<file path="src/rtl/uart_pkg.sv">
// uart_pkg: shared UART state encoding and framing constants
package uart_pkg;
    typedef enum logic [2:0] {IDLE, START, DATA, PARITY, STOP} state_t;
    localparam int DATA_W            = 8;
    localparam int BAUD_DIV_9600_50M = 5208;
    localparam int FRAME_BITS_8N1    = 10;
    localparam int FRAME_BITS_8E1    = 11;
endpackage

</file>
<file path="src/rtl/uart_baud_gen.sv">
// uart_baud_gen: enable-gated bit-period counter with sync clear and end-of-period ticks
module uart_baud_gen
    import uart_pkg::*;
#(
    parameter int BAUD_DIV = BAUD_DIV_9600_50M
) (
    input  logic clk,
    input  logic rst_n,
    input  logic en,
    input  logic clr,
    output logic tick,
    output logic tick_early
);
    localparam int CW = $clog2(BAUD_DIV);
    logic [CW-1:0] cnt;
    assign tick       = en && cnt == CW'(BAUD_DIV - 1);
    assign tick_early = en && cnt == CW'(BAUD_DIV - 2);
    always_ff @(posedge clk or negedge rst_n)
        if (!rst_n) cnt <= '0;
        else if (clr) cnt <= '0;
        else if (en) cnt <= tick ? '0 : cnt + 1'b1;
endmodule

</file>
<file path="src/rtl/uart_tx.sv">
// uart_tx: 8N1 UART transmitter with valid/ready byte input and registered outputs
// Define UART_TX_PARITY_EN to insert an even-parity bit between data and stop (8E1).
module uart_tx
    import uart_pkg::*;
#(
    parameter int BAUD_DIV = BAUD_DIV_9600_50M
) (
    input  logic              clk,
    input  logic              rst_n,
    input  logic [DATA_W-1:0] tx_data,
    input  logic              tx_valid,
    output logic              tx_ready,
    output logic              txd,
    output logic              busy
);
    state_t state, state_nx;
    logic [2:0] bit_cnt, bit_cnt_d;
    logic [DATA_W-1:0] shift, shift_d;
    logic txd_d, tick, tick_early, accept, bit_end;

    assign accept  = tx_valid && tx_ready;
    assign bit_end = state == DATA && tick;

`ifdef UART_TX_PARITY_EN
    localparam state_t AFTER_DATA = PARITY;
    logic parity;
    always_ff @(posedge clk or negedge rst_n)
        if (!rst_n) parity <= 1'b0;
        else if (accept) parity <= ^tx_data;
`else
    localparam state_t AFTER_DATA = STOP;
`endif

    uart_baud_gen #(.BAUD_DIV(BAUD_DIV)) u_baud (
        .clk       (clk),
        .rst_n     (rst_n),
        .en        (busy),
        .clr       (!busy),
        .tick      (tick),
        .tick_early(tick_early)
    );

    always_ff @(posedge clk or negedge rst_n)
        if (!rst_n) begin
            state    <= IDLE;
            bit_cnt  <= '0;
            shift    <= '0;
            txd      <= 1'b1;
            tx_ready <= 1'b1;
            busy     <= 1'b0;
        end else begin
            state    <= state_nx;
            bit_cnt  <= bit_cnt_d;
            shift    <= shift_d;
            txd      <= txd_d;
            tx_ready <= state_nx == IDLE;
            busy     <= state_nx != IDLE;
        end

    // STOP hands over one cycle early; that IDLE cycle completes the stop bit,
    // so a byte already waiting is accepted with no gap after the full stop bit.
    always_comb begin
        state_nx = state;
        case (state)
            IDLE:    state_nx = accept ? START : IDLE;
            START:   state_nx = tick ? DATA : START;
            DATA:    state_nx = (tick && bit_cnt == 3'd7) ? AFTER_DATA : DATA;
`ifdef UART_TX_PARITY_EN
            PARITY:  state_nx = tick ? STOP : PARITY;
`endif
            STOP:    state_nx = tick_early ? IDLE : STOP;
            default: state_nx = IDLE;
        endcase
    end

    always_comb begin
        shift_d   = accept ? tx_data : bit_end ? shift >> 1 : shift;
        bit_cnt_d = bit_end ? bit_cnt + 3'd1 : bit_cnt;
`ifdef UART_TX_PARITY_EN
        txd_d = state_nx == START ? 1'b0 : state_nx == DATA ? shift_d[0] :
                state_nx == PARITY ? parity : 1'b1;
`else
        txd_d = state_nx == START ? 1'b0 : state_nx == DATA ? shift_d[0] : 1'b1;
`endif
    end
endmodule
</file>
<file path="config.mk">
export PLATFORM = ihp-sg13g2
export DESIGN_NAME = uart_tx
export DESIGN_NICKNAME = d
export VERILOG_FILES = /design/src/rtl/uart_pkg.sv /design/src/rtl/uart_baud_gen.sv /design/src/rtl/uart_tx.sv
export SDC_FILE = /design/constraint.sdc
export NUM_CORES = 1
export LEC_CHECK = 0
export ABC_CLOCK_PERIOD_IN_PS = 1700
export BUFFER_PORTS_ARGS = -buffer_cell sg13g2_buf_4
export CAP_MARGIN = 10
export CORE_ASPECT_RATIO = 0.7
export CORE_MARGIN = 20
export CORE_UTILIZATION = 42
export DETAILED_ROUTE_END_ITERATION = 8
export HOLD_SLACK_MARGIN = 0.02
export PLACE_DENSITY = 0.72
export SYNTH_ARGS = -nofsm -noshare
export SYNTH_HDL_FRONTEND = slang
export SYNTH_SLANG_ARGS = --single-unit
</file>
<file path="constraint.sdc">
create_clock -name clk -period 1.7 [get_ports clk]
set_input_delay 0.34 -clock clk [delete_from_list [all_inputs] [get_ports clk]]
set_output_delay 0.34 -clock clk [all_outputs]
set_load 0.05 [all_outputs]
</file>
==> results by group, run 1 <==
Synthesis
  – Syn Area/Cell: 19.2 µm²
  – Post-synth top area share: 55.7%
  – Gate Count Post-Synth: 137
  – Post-synth top area cell: dfrbpq_1
  – Unique masters post-synth: 24
  – Yosys warning count: 1
  – Main area contributors after synthesis: dfrbpq_1, mux2_1, xnor2_1
  – Syn nets: 148
  – Synthesis-stage register bit count: 30
  – Seq/Total Area, Yosys: 55.7%
  – Mapped Area: 2640 µm²

Global route
  – Initial antenna violation count: 0
  – First-pass GRT wire length: 6700 µm
  – Vias in the first global route: 1109
  – GRT Overall Usage: 4.31%
  – Pin count of the biggest net entering global routing: 9
  – Grt total ovfl: 0

Critical path
  – Reg-to-reg slack, setup: ~330 ps
  – Arr. time, crit path: about 1500 ps
  – Worst reg2reg endpoint: shift[4]
  – CP required: 1800 ps
  – Worst Setup Start Kind: flip-flop
  – Crit-path max FO: 6
  – R2r startpoint: u_baud.cnt[9]
  – CP Class: reg -> reg
  – Worst reg2reg path depth: 6
  – Endpoint kind of the worst setup timing path: flip-flop

Floorplanning
  – IO Count: 14
  – Die W: ~130 µm
  – Tap Count: 0
  – FP Rows: 16
  – Initial Util: 46.3%
  – Die Y: 106 µm
  – Die ar.: around 14000 µm²
  – Total core area: roughly 5700 µm²

Detailed routing
  – Iter 0 DRT Violations: 36
  – Final WL: 3920 µm
  – Vias per cell: 6.04
  – Drt wl/cell: 23.3 µm
  – Drt first pass iters: 4
  – Antenna-violating nets left: 0
  – DR vias: 1015
  – DRC Markers: 0

Cells and area
  – Most common cell after layout, fill and taps aside: dfrbpq_1
  – Post-route cell area: 3000 µm²
  – Most frequent cells in the layout: dfrbpq_1, buf_4, nor2_1
  – N_diodes: 0
  – Area growth syn-to-layout: 13.7%
  – Share of layout cells above drive strength 1: 17.3%
  – Fin nets: approximately 180
  – Filler instances: about 320

STA
  – RSZ-0062 raised after global routing: no
  – Setup TNS: 0 ps
  – Min Tclk post-route: 1370 ps
  – Slew HR: 89.7%
  – Max-fanout violation count: 0
  – # setup viols final: 0
  – Setup WS post-layout: around 330 ps
  – Worst Tran Pin Value: about 260 ps
  – Max Fclk: 0.728 GHz
  – Tcrit/Tclk final: 80.8%
  – Hold WS: 285 ps
  – Clock Skews: 3.90 ps
  – Final Hold Fails: 0
  – Final Max Slew Viols: 0

Placement
  – Dpl ws: roughly 360 ps
  – Placed cell area: about 2900 µm²
  – Routability cong.: roughly 0.45
  – Input/output buffers: 13
  – HPWL after DPL: 3080 µm

Power and ir drop
  – PD cells: 648 nW/µm²
  – Leakage: 184 nW
  – Max IR drop VDD: ~4.9 mV

Min path
  – Hold wc startpoint: bit_cnt[2]
  – Hold Crit Class: reg -> reg
  – Hold depth: 1
  – Hold Path End: bit_cnt[2]

Clock tree
  – Num CTS Buffers: 9
  – Post-CTS Setup Inserts: 0
  – CTS Buffer Depth: 2
  – H-tree levels: 3
  – Skew-Pair Late Insertion Delay: 210 ps
  – Root Buffer: buf_4
  – CTS Hold Bufs: 0
  – Post-CTS resize count: 0
  – Clock transition at path regs: 40 ps
  – Clk sinks: 30
  – CTS tree: done

Run
  – Max-Cap Viols: 0

Run status
  – Status: completed
[routing by layer]
layer   track usage, %  wire [µm]  vias up
Metal3            6.51       1650       15
Metal1               -          -      548
Metal4               0         60        0
Metal5               0          0        -
Metal2            11.4       2210      452
[where the power goes]
part | total, mW | internal, mW | switching (mW)
sequential | 1.27 | 1.18 | 0.0867
combinational | 0.318 | 0.174 | 0.144
clock | 0.357 | 0.196 | 0.160
total | 1.94 | 1.55 | 0.391
[metrics by stage]
stage	power [mW]	util, %	cells
detailed placement	1.60	50.2	157
global route	2.03	52.7	168
global placement	1.57	50.2	157
CTS	1.96	52.7	168
floorplan	1.50	-	137
finish	1.94	52.7	168
[critical path, cell delays in order (launching register included)]
cell and delay, ps:
dfrbpq_1 220, or2_1 130, nor4_2 260, nand3_1 210, buf_2 170, mux2_2 160
mux2_1 110
[layout make-up]
cell class                      instances  area [µm²]  area share (%)
Clock inverter                          2        10.9           0.363
Timing Repair Buffer                   23         265            8.84
Multi-Input combinational cell         95        1070            35.8
Sequential cell                        30        1470            49.0
Clock buffer                            9         131            4.36
Inverter                                9        49.0            1.63
[synth_stat cells]
cell type / count
a221oi_1: 1
a22oi_1: 2
and2_1: 6
and3_1: 2
buf_1: 1
buf_4: 1
buf_8: 1
dfrbpq_1: 30
inv_1: 9
mux2_1: 11
mux2_2: 1
nand2_1: 11
nand2_2: 1
nand2b_1: 3
nand3_1: 9
nand4_1: 3
nor2_1: 13
nor2b_1: 5
nor3_1: 5
nor4_2: 3
o21ai_1: 3
or2_1: 1
xnor2_1: 8
xor2_1: 7
[cell families (layout without fill, tap and decap cells)]
family / Yosys count / count (layout) / share of synthesized area (%)
AND/OR/NAND/NOR: 62 / 62 / 21.7
flip-flops: 30 / 30 / 55.7
XOR/XNOR: 15 / 15 / 8.26
multiplexers: 12 / 12 / 8.33
buffers and inverters: 12 / 43 / 3.58
AO/OA/AOI/OAI: 6 / 6 / 2.41
[worst max path at each step]
stage,from,to,slack [ps],depth (start not counted)
after floorplan,busy,shift[1],370,7
after global placement,u_baud.cnt[9],shift[4],410,6
after detailed placement,u_baud.cnt[9],shift[4],360,6
after CTS,u_baud.cnt[9],shift[4],330,6
after global routing,u_baud.cnt[9],txd,210,6
final,u_baud.cnt[9],shift[4],330,6
[flip-flops by register name (all words and copies together), names as in the netlist]
signal,flops
u_baud.cnt,13
shift,8
bit_cnt,3
state,3
busy,1
tx_ready,1
txd,1
No activity file was read; power rests on OpenSTA's default activity.
==> inputs of run 2 (changes only) <==
Settings changed: ABC_CLOCK_PERIOD_IN_PS 1700 to 1300.
Clock period 1.7 ns to 1.3 ns, I/O delays scaled along.
==> results by group, run 2 (same netlist as run 1, synthesis figures left out) <==
Global route
  – Grt total ovfl: 0 (unchanged)
  – First-pass GRT wire length: 6600 µm (-1.5%)
  – Vias in the first global route: 1119 (+0.90%)
  – Pin count of the biggest net entering global routing: 9 (unchanged)
  – Initial antenna violation count: 0 (unchanged)
  – GRT Overall Usage: 4.32% (+0.0072 points)

Clock tree
  – Skew-Pair Late Insertion Delay: 210 ps (about the same)
  – CTS Buffer Depth: 2 (unchanged)
  – H-tree levels: 3 (unchanged)
  – Post-CTS Setup Inserts: 0 (unchanged)
  – Clock transition at path regs: 40 ps (about the same)
  – CTS Hold Bufs: 0 (unchanged)
  – Num CTS Buffers: 9 (unchanged)
  – Clk sinks: 30 (unchanged)
  – CTS tree: done
  – Root Buffer: buf_4

Critical path
  – Endpoint kind of the worst setup timing path: flip-flop
  – Worst Setup Start Kind: flip-flop
  – Setup crit end: u_baud.cnt[12]
  – Worst reg2reg endpoint: u_baud.cnt[12]
  – Crit-path max FO: 7 (+1)
  – CP required: 1390 ps (-410 ps)
  – Critical path origin: u_baud.cnt[0]
  – CP Class: reg -> reg
  – Arr. time, crit path: 1300 ps (-170 ps)
  – R2r startpoint: u_baud.cnt[0]
  – Reg-to-reg slack, setup: 100 ps (-230 ps)
  – Worst reg2reg path depth: 5 (-1)

Power and ir drop
  – Net load switching power: 0.519 mW (+33%)
  – Clock power frac: 20.3% (+1.9 points)
  – Max IR drop VDD: 5.77 mV (+19%)
  – Leakage: 182 nW (-0.90%)
  – Sw Share: 20.0% (-0.097 points)
  – Combinational share of power: 15.9% (-0.5 points)
  – Register share of total power: 63.8% (-1.4 points)
  – Internal: 2.07 mW (+34%)
  – PD cells: 852 nW/µm² (+31%)

Cells and area
  – Max reg flops: 13 (unchanged)
  – Share of layout cells above drive strength 1: 17.2% (-0.021 points)
  – Leading registers by flop count: u_baud.cnt: 13 flops, shift: 8 flops
  – Area growth syn-to-layout: 15.4%
  – Largest register by flop count: u_baud.cnt
  – Most frequent cells in the layout: dfrbpq_1, buf_4, buf_1
  – Fin nets: 180 (+0.56%)
  – N_diodes: 0 (unchanged)
  – Most common cell after layout, fill and taps aside: dfrbpq_1
  – Filler instances: 311 (-2.5%)

STA
  – Slew HR: 90.9% (+1.2 points)
  – Setup WS post-layout: 96.4 ps (-229 ps)
  – Max-fanout violation count: 0 (unchanged)
  – Clock Skews: 5.47 ps (+1.56 ps)
  – Min Tclk post-route: 1200 ps (-171 ps)
  – Tcrit/Tclk final: 92.6% (+12 points)
  – Max Fclk: 0.831 GHz (+14%)
  – Final Max Slew Viols: 0 (unchanged)
  – Setup TNS: 0 ps (unchanged)
  – RSZ-0062 raised after global routing: no
  – Final Hold Fails: 0 (unchanged)
  – # setup viols final: 0 (unchanged)
  – Worst Tran Pin Value: 228 ps (-30.4 ps)

Detailed routing
  – Wl on Metal2: 2100 µm (-4.9%)
  – Final WL: 3930 µm (+0.23%)
  – Drt first pass iters: 4 (unchanged)
  – Drt wl/cell: 22.6 µm (-3.2%)
  – Metal3 wire length: 1750 µm (+5.9%)
  – Antenna-violating nets left: 0 (unchanged)
  – Vias per cell: 5.91 (-2.1%)
  – DR vias: 1029 (+1.4%)
  – DRC Markers: 0 (unchanged)
  – Routed length on Metal4: 79 µm (+32%)
  – Iter 0 DRT Violations: 84 (+130%)

Floorplanning
  – Total core area: 5690 µm² (unchanged)
  – FP Rows: 16 (unchanged)
  – Initial Util: 46.3% (unchanged)
  – Die ar.: 14300 µm² (unchanged)
  – Die Y: 106 µm (unchanged)
  – Tap Count: 0 (unchanged)
  – IO Count: 14 (unchanged)
  – Die W: 135 µm (unchanged)

Placement
  – Dpl ws: 83.5 ps (-278 ps)
  – HPWL after DPL: 2950 µm (-4.1%)
  – Input/output buffers: 13 (unchanged)
  – Routability cong.: 0.453 (unchanged)

Run
  – Max-Cap Viols: 0 (unchanged)

Run status
  – Status: completed

Min path
  – Hold Crit Class: in -> reg
==> run 2: cell count changes in the layout (fill, tap and decap cells not counted), sizes merged <==
cell,previous run,this run
buf,32,38
==> run 2: worst min path at each step <==
| stage | depth (start not counted) | endpoint | slack [ps] | startpoint |
|---|---|---|---|---|
| after CTS | 3 | shift[7] | 210 | tx_data[7] |
| after global placement | 1 | bit_cnt[2] | 270 | bit_cnt[2] |
| after floorplan | 1 | bit_cnt[2] | 260 | bit_cnt[2] |
| final | 3 | shift[7] | 220 | tx_data[7] |
| after detailed placement | 1 | bit_cnt[2] | 280 | bit_cnt[2] |
| after global routing | 1 | state[1] | 210 | rst_n |
==> run 2: repair_timing <==
item,in CTS,in global routing
gates resized for setup,0,1
hold endpoints to repair,0,0
setup endpoints to repair,0,1
==> run 2: metrics by stage <==
step / total power, mW / cell area (µm²) / utilization [%] / instances / hold WS, ps
finish: 2.59 / 3040 / 53.5 / 174 / 221
global route: 2.71 / 3040 / 53.5 / 174 / 210
CTS: 2.61 / 3040 / 53.4 / 174 / 212
detailed placement: 2.08 / 2860 / 50.3 / 158 / 284
global placement: 2.07 / 2860 / 50.3 / 158 / 272
floorplan: 1.96 / 2640 / - / 137 / 256
==> run 2: power groups by stage <==
stage	combinational (mW)	sequential [mW]	clock, mW
6_report	0.413	1.65	0.527
4_1_cts	0.417	1.66	0.537
5_1_grt	0.458	1.68	0.579
3_5_place_dp	0.410	1.67	0
2_1_floorplan	0.313	1.65	0
3_3_place_gp	0.408	1.66	0
==> run 2: area by class of cell <==
cell class | count | area (µm²) | share of cell area, %
Sequential cell | 30 | 1470 | 48.4
Multi-Input combinational cell | 95 | 1070 | 35.2
Timing Repair Buffer | 24 | 272 | 8.94
Clock buffer | 14 | 167 | 5.49
Inverter | 9 | 49.0 | 1.61
Clock inverter | 2 | 10.9 | 0.358
==> run 2: per-layer routing <==
layer	vias to the layer above	share of wire, %	track usage [%]
Metal5	-	0	0
Metal4	0	2.0	0
Metal3	17	44	6.97
Metal2	462	53	10.8
Metal1	550	-	-
==> run 2: critical path, cell delays in order, from the launching register on <==
cell,delay (ps)
dfrbpq_1,250
nand4_1,200
nor4_2,270
nand4_1,190
xor2_1,130
nor2_1,50
==> inputs of run 3 (changes only) <==
Settings changed: CELL_PAD_IN_SITES_DETAIL_PLACEMENT set to 0, CELL_PAD_IN_SITES_GLOBAL_PLACEMENT set to 1, PLACE_DENSITY 0.72 to 0.83.
==> results by group, run 3 (same netlist as run 1, synthesis figures left out) <==
Run status
  – Status: completed

Global route
  – Initial antenna violation count: 0 (unchanged)
  – GRT Overall Usage: 4.33% (+0.0072 points)
  – Vias in the first global route: 1141 (+2.0%)
  – Pin count of the biggest net entering global routing: 9 (unchanged)
  – Grt total ovfl: 0 (unchanged)
  – First-pass GRT wire length: 6540 µm (-0.88%)

Clock tree
  – Skew-Pair Late Insertion Delay: 220 ps (about the same)
  – Root Buffer: buf_4
  – Post-CTS Setup Inserts: 0 (unchanged)
  – CTS Hold Bufs: 0 (unchanged)
  – H-tree levels: 3 (unchanged)
  – CTS tree: done
  – Clock transition at path regs: 40 ps (about the same)
  – CTS Buffer Depth: 2 (unchanged)
  – Post-CTS resize count: 0 (unchanged)
  – Clk sinks: 30 (unchanged)
  – Num CTS Buffers: 9 (unchanged)

Detailed routing
  – DRC Markers: 0 (unchanged)
  – Final WL: 3920 µm (-0.20%)
  – DR vias: 1009 (-1.9%)
  – Drt wl/cell: 22.5 µm (-0.20%)
  – Drt first pass iters: 4 (unchanged)
  – Iter 0 DRT Violations: 38 (-55%)
  – Vias per cell: 5.80 (-1.9%)
  – Antenna-violating nets left: 0 (unchanged)

Floorplanning
  – Initial Util: 46.3% (unchanged)
  – Die W: 135 µm (unchanged)
  – Die ar.: 14300 µm² (unchanged)
  – FP Rows: 16 (unchanged)
  – IO Count: 14 (unchanged)
  – Tap Count: 0 (unchanged)
  – Total core area: 5690 µm² (unchanged)
  – Die Y: 106 µm (unchanged)

Cells and area
  – Finished Layout Cells: 174 (unchanged)
  – Most frequent cells in the layout: dfrbpq_1, buf_4, buf_1
  – Share of layout cells above drive strength 1: 16.7% (-0.57 points)
  – Largest register by flop count: u_baud.cnt
  – Leading registers by flop count: u_baud.cnt: 13 flops, shift: 8 flops
  – Max reg flops: 13 (unchanged)
  – N_diodes: 0 (unchanged)
  – Fin nets: 180 (unchanged)
  – Register area: 1470 µm² (unchanged)
  – Area growth syn-to-layout: 15.3% (about the same)
  – Multi-input gate area: 1070 µm² (unchanged)
  – Filler instances: 318 (+2.3%)
  – Most common cell after layout, fill and taps aside: dfrbpq_1

Placement
  – Dpl ws: 110 ps (+26.7 ps)
  – Routability cong.: 0.453 (unchanged)
  – Input/output buffers: 13 (unchanged)
  – Dpl cells: 158 (unchanged)
  – HPWL after DPL: 3010 µm (+2.1%)

Critical path
  – CP Class: reg -> reg
  – Reg-to-reg slack, setup: 90 ps (about the same)
  – Critical path origin: u_baud.cnt[9]
  – CP required: 1380 ps (about the same)
  – Crit-path max FO: 5 (-2)
  – Arr. time, crit path: 1290 ps (about the same)
  – Worst Setup Start Kind: flip-flop
  – Endpoint kind of the worst setup timing path: flip-flop
  – R2r startpoint: u_baud.cnt[9]

STA
  – Max Fclk: 0.825 GHz (-0.76%)
  – Final Max Slew Viols: 0 (unchanged)
  – Clock Skews: 4.83 ps (-0.639 ps)
  – Setup TNS: 0 ps (unchanged)
  – Tcrit/Tclk final: 93.3% (+0.71 points)
  – Slew HR: 90.3% (-0.55 points)
  – Min Tclk post-route: 1210 ps (+9.19 ps)
  – Worst Tran Pin Value: 242 ps (+13.7 ps)
  – RSZ-0062 raised after global routing: no
  – Max-fanout violation count: 0 (unchanged)
  – Final Hold Fails: 0 (unchanged)
  – Hold WS: 220 ps (-0.817 ps)
  – Setup WS post-layout: 87.2 ps (-9.19 ps)
  – # setup viols final: 0 (unchanged)

Power and ir drop
  – Total power: 2.60 mW (+0.12%)
  – Max IR drop VDD: 8.08 mV (+40%)
  – PD cells: 853 nW/µm² (+0.18%)
  – Leakage: 180 nW (-1.1%)

Min path
  – Hold Crit Class: in -> reg
  – Hold wc startpoint: tx_data[7]

Run
  – Max-Cap Viols: 0 (unchanged)
## run 3: metal layers
layer	part of all wire, %	track usage (%)	wire length, µm	vias to the layer above
Metal1	-	-	-	552
Metal2	53	10.1	2090	455
Metal3	46	7.52	1820	2
Metal4	0.38	0	15	0
Metal5	0	0	0	-
## run 3: report_power, final
part | switching [mW] | internal [mW] | total [mW]
clock | 0.231 | 0.300 | 0.531
combinational | 0.189 | 0.228 | 0.417
sequential | 0.103 | 1.54 | 1.65
total | 0.523 | 2.07 | 2.60
## run 3: stage by stage
step | util [%] | area (µm²)
6_report | 53.4 | 3040
5_1_grt | 53.4 | 3040
4_1_cts | 53.4 | 3040
3_5_place_dp | 50.3 | 2860
3_3_place_gp | 50.3 | 2860
2_1_floorplan | - | 2640
## run 3: area by class of cell
cell class / count / share of cell area, %
sequential: 30 / 48.4
multi-input combinational: 95 / 35.3
clock buffer: 14 / 5.49
inverter: 9 / 1.61
timing repair buffer: 24 / 8.89
clock inverter: 2 / 0.358
## run 3: worst paths after layout
check	to	cells past startpoint
max	txd	6
min	shift[7]	3
max reg2reg	txd	6
min reg2reg	bit_cnt[2]	1
max in group asynchronous	u_baud.cnt[7]	2
min in group asynchronous	shift[1]	1
## run 3: critical path, cell delays in order, from the launching register on
cell and delay, ps:
dfrbpq_1 220, or2_1 130, nor4_2 170, buf_1 140
and3_1 180, a22oi_1 120, o21ai_1 110
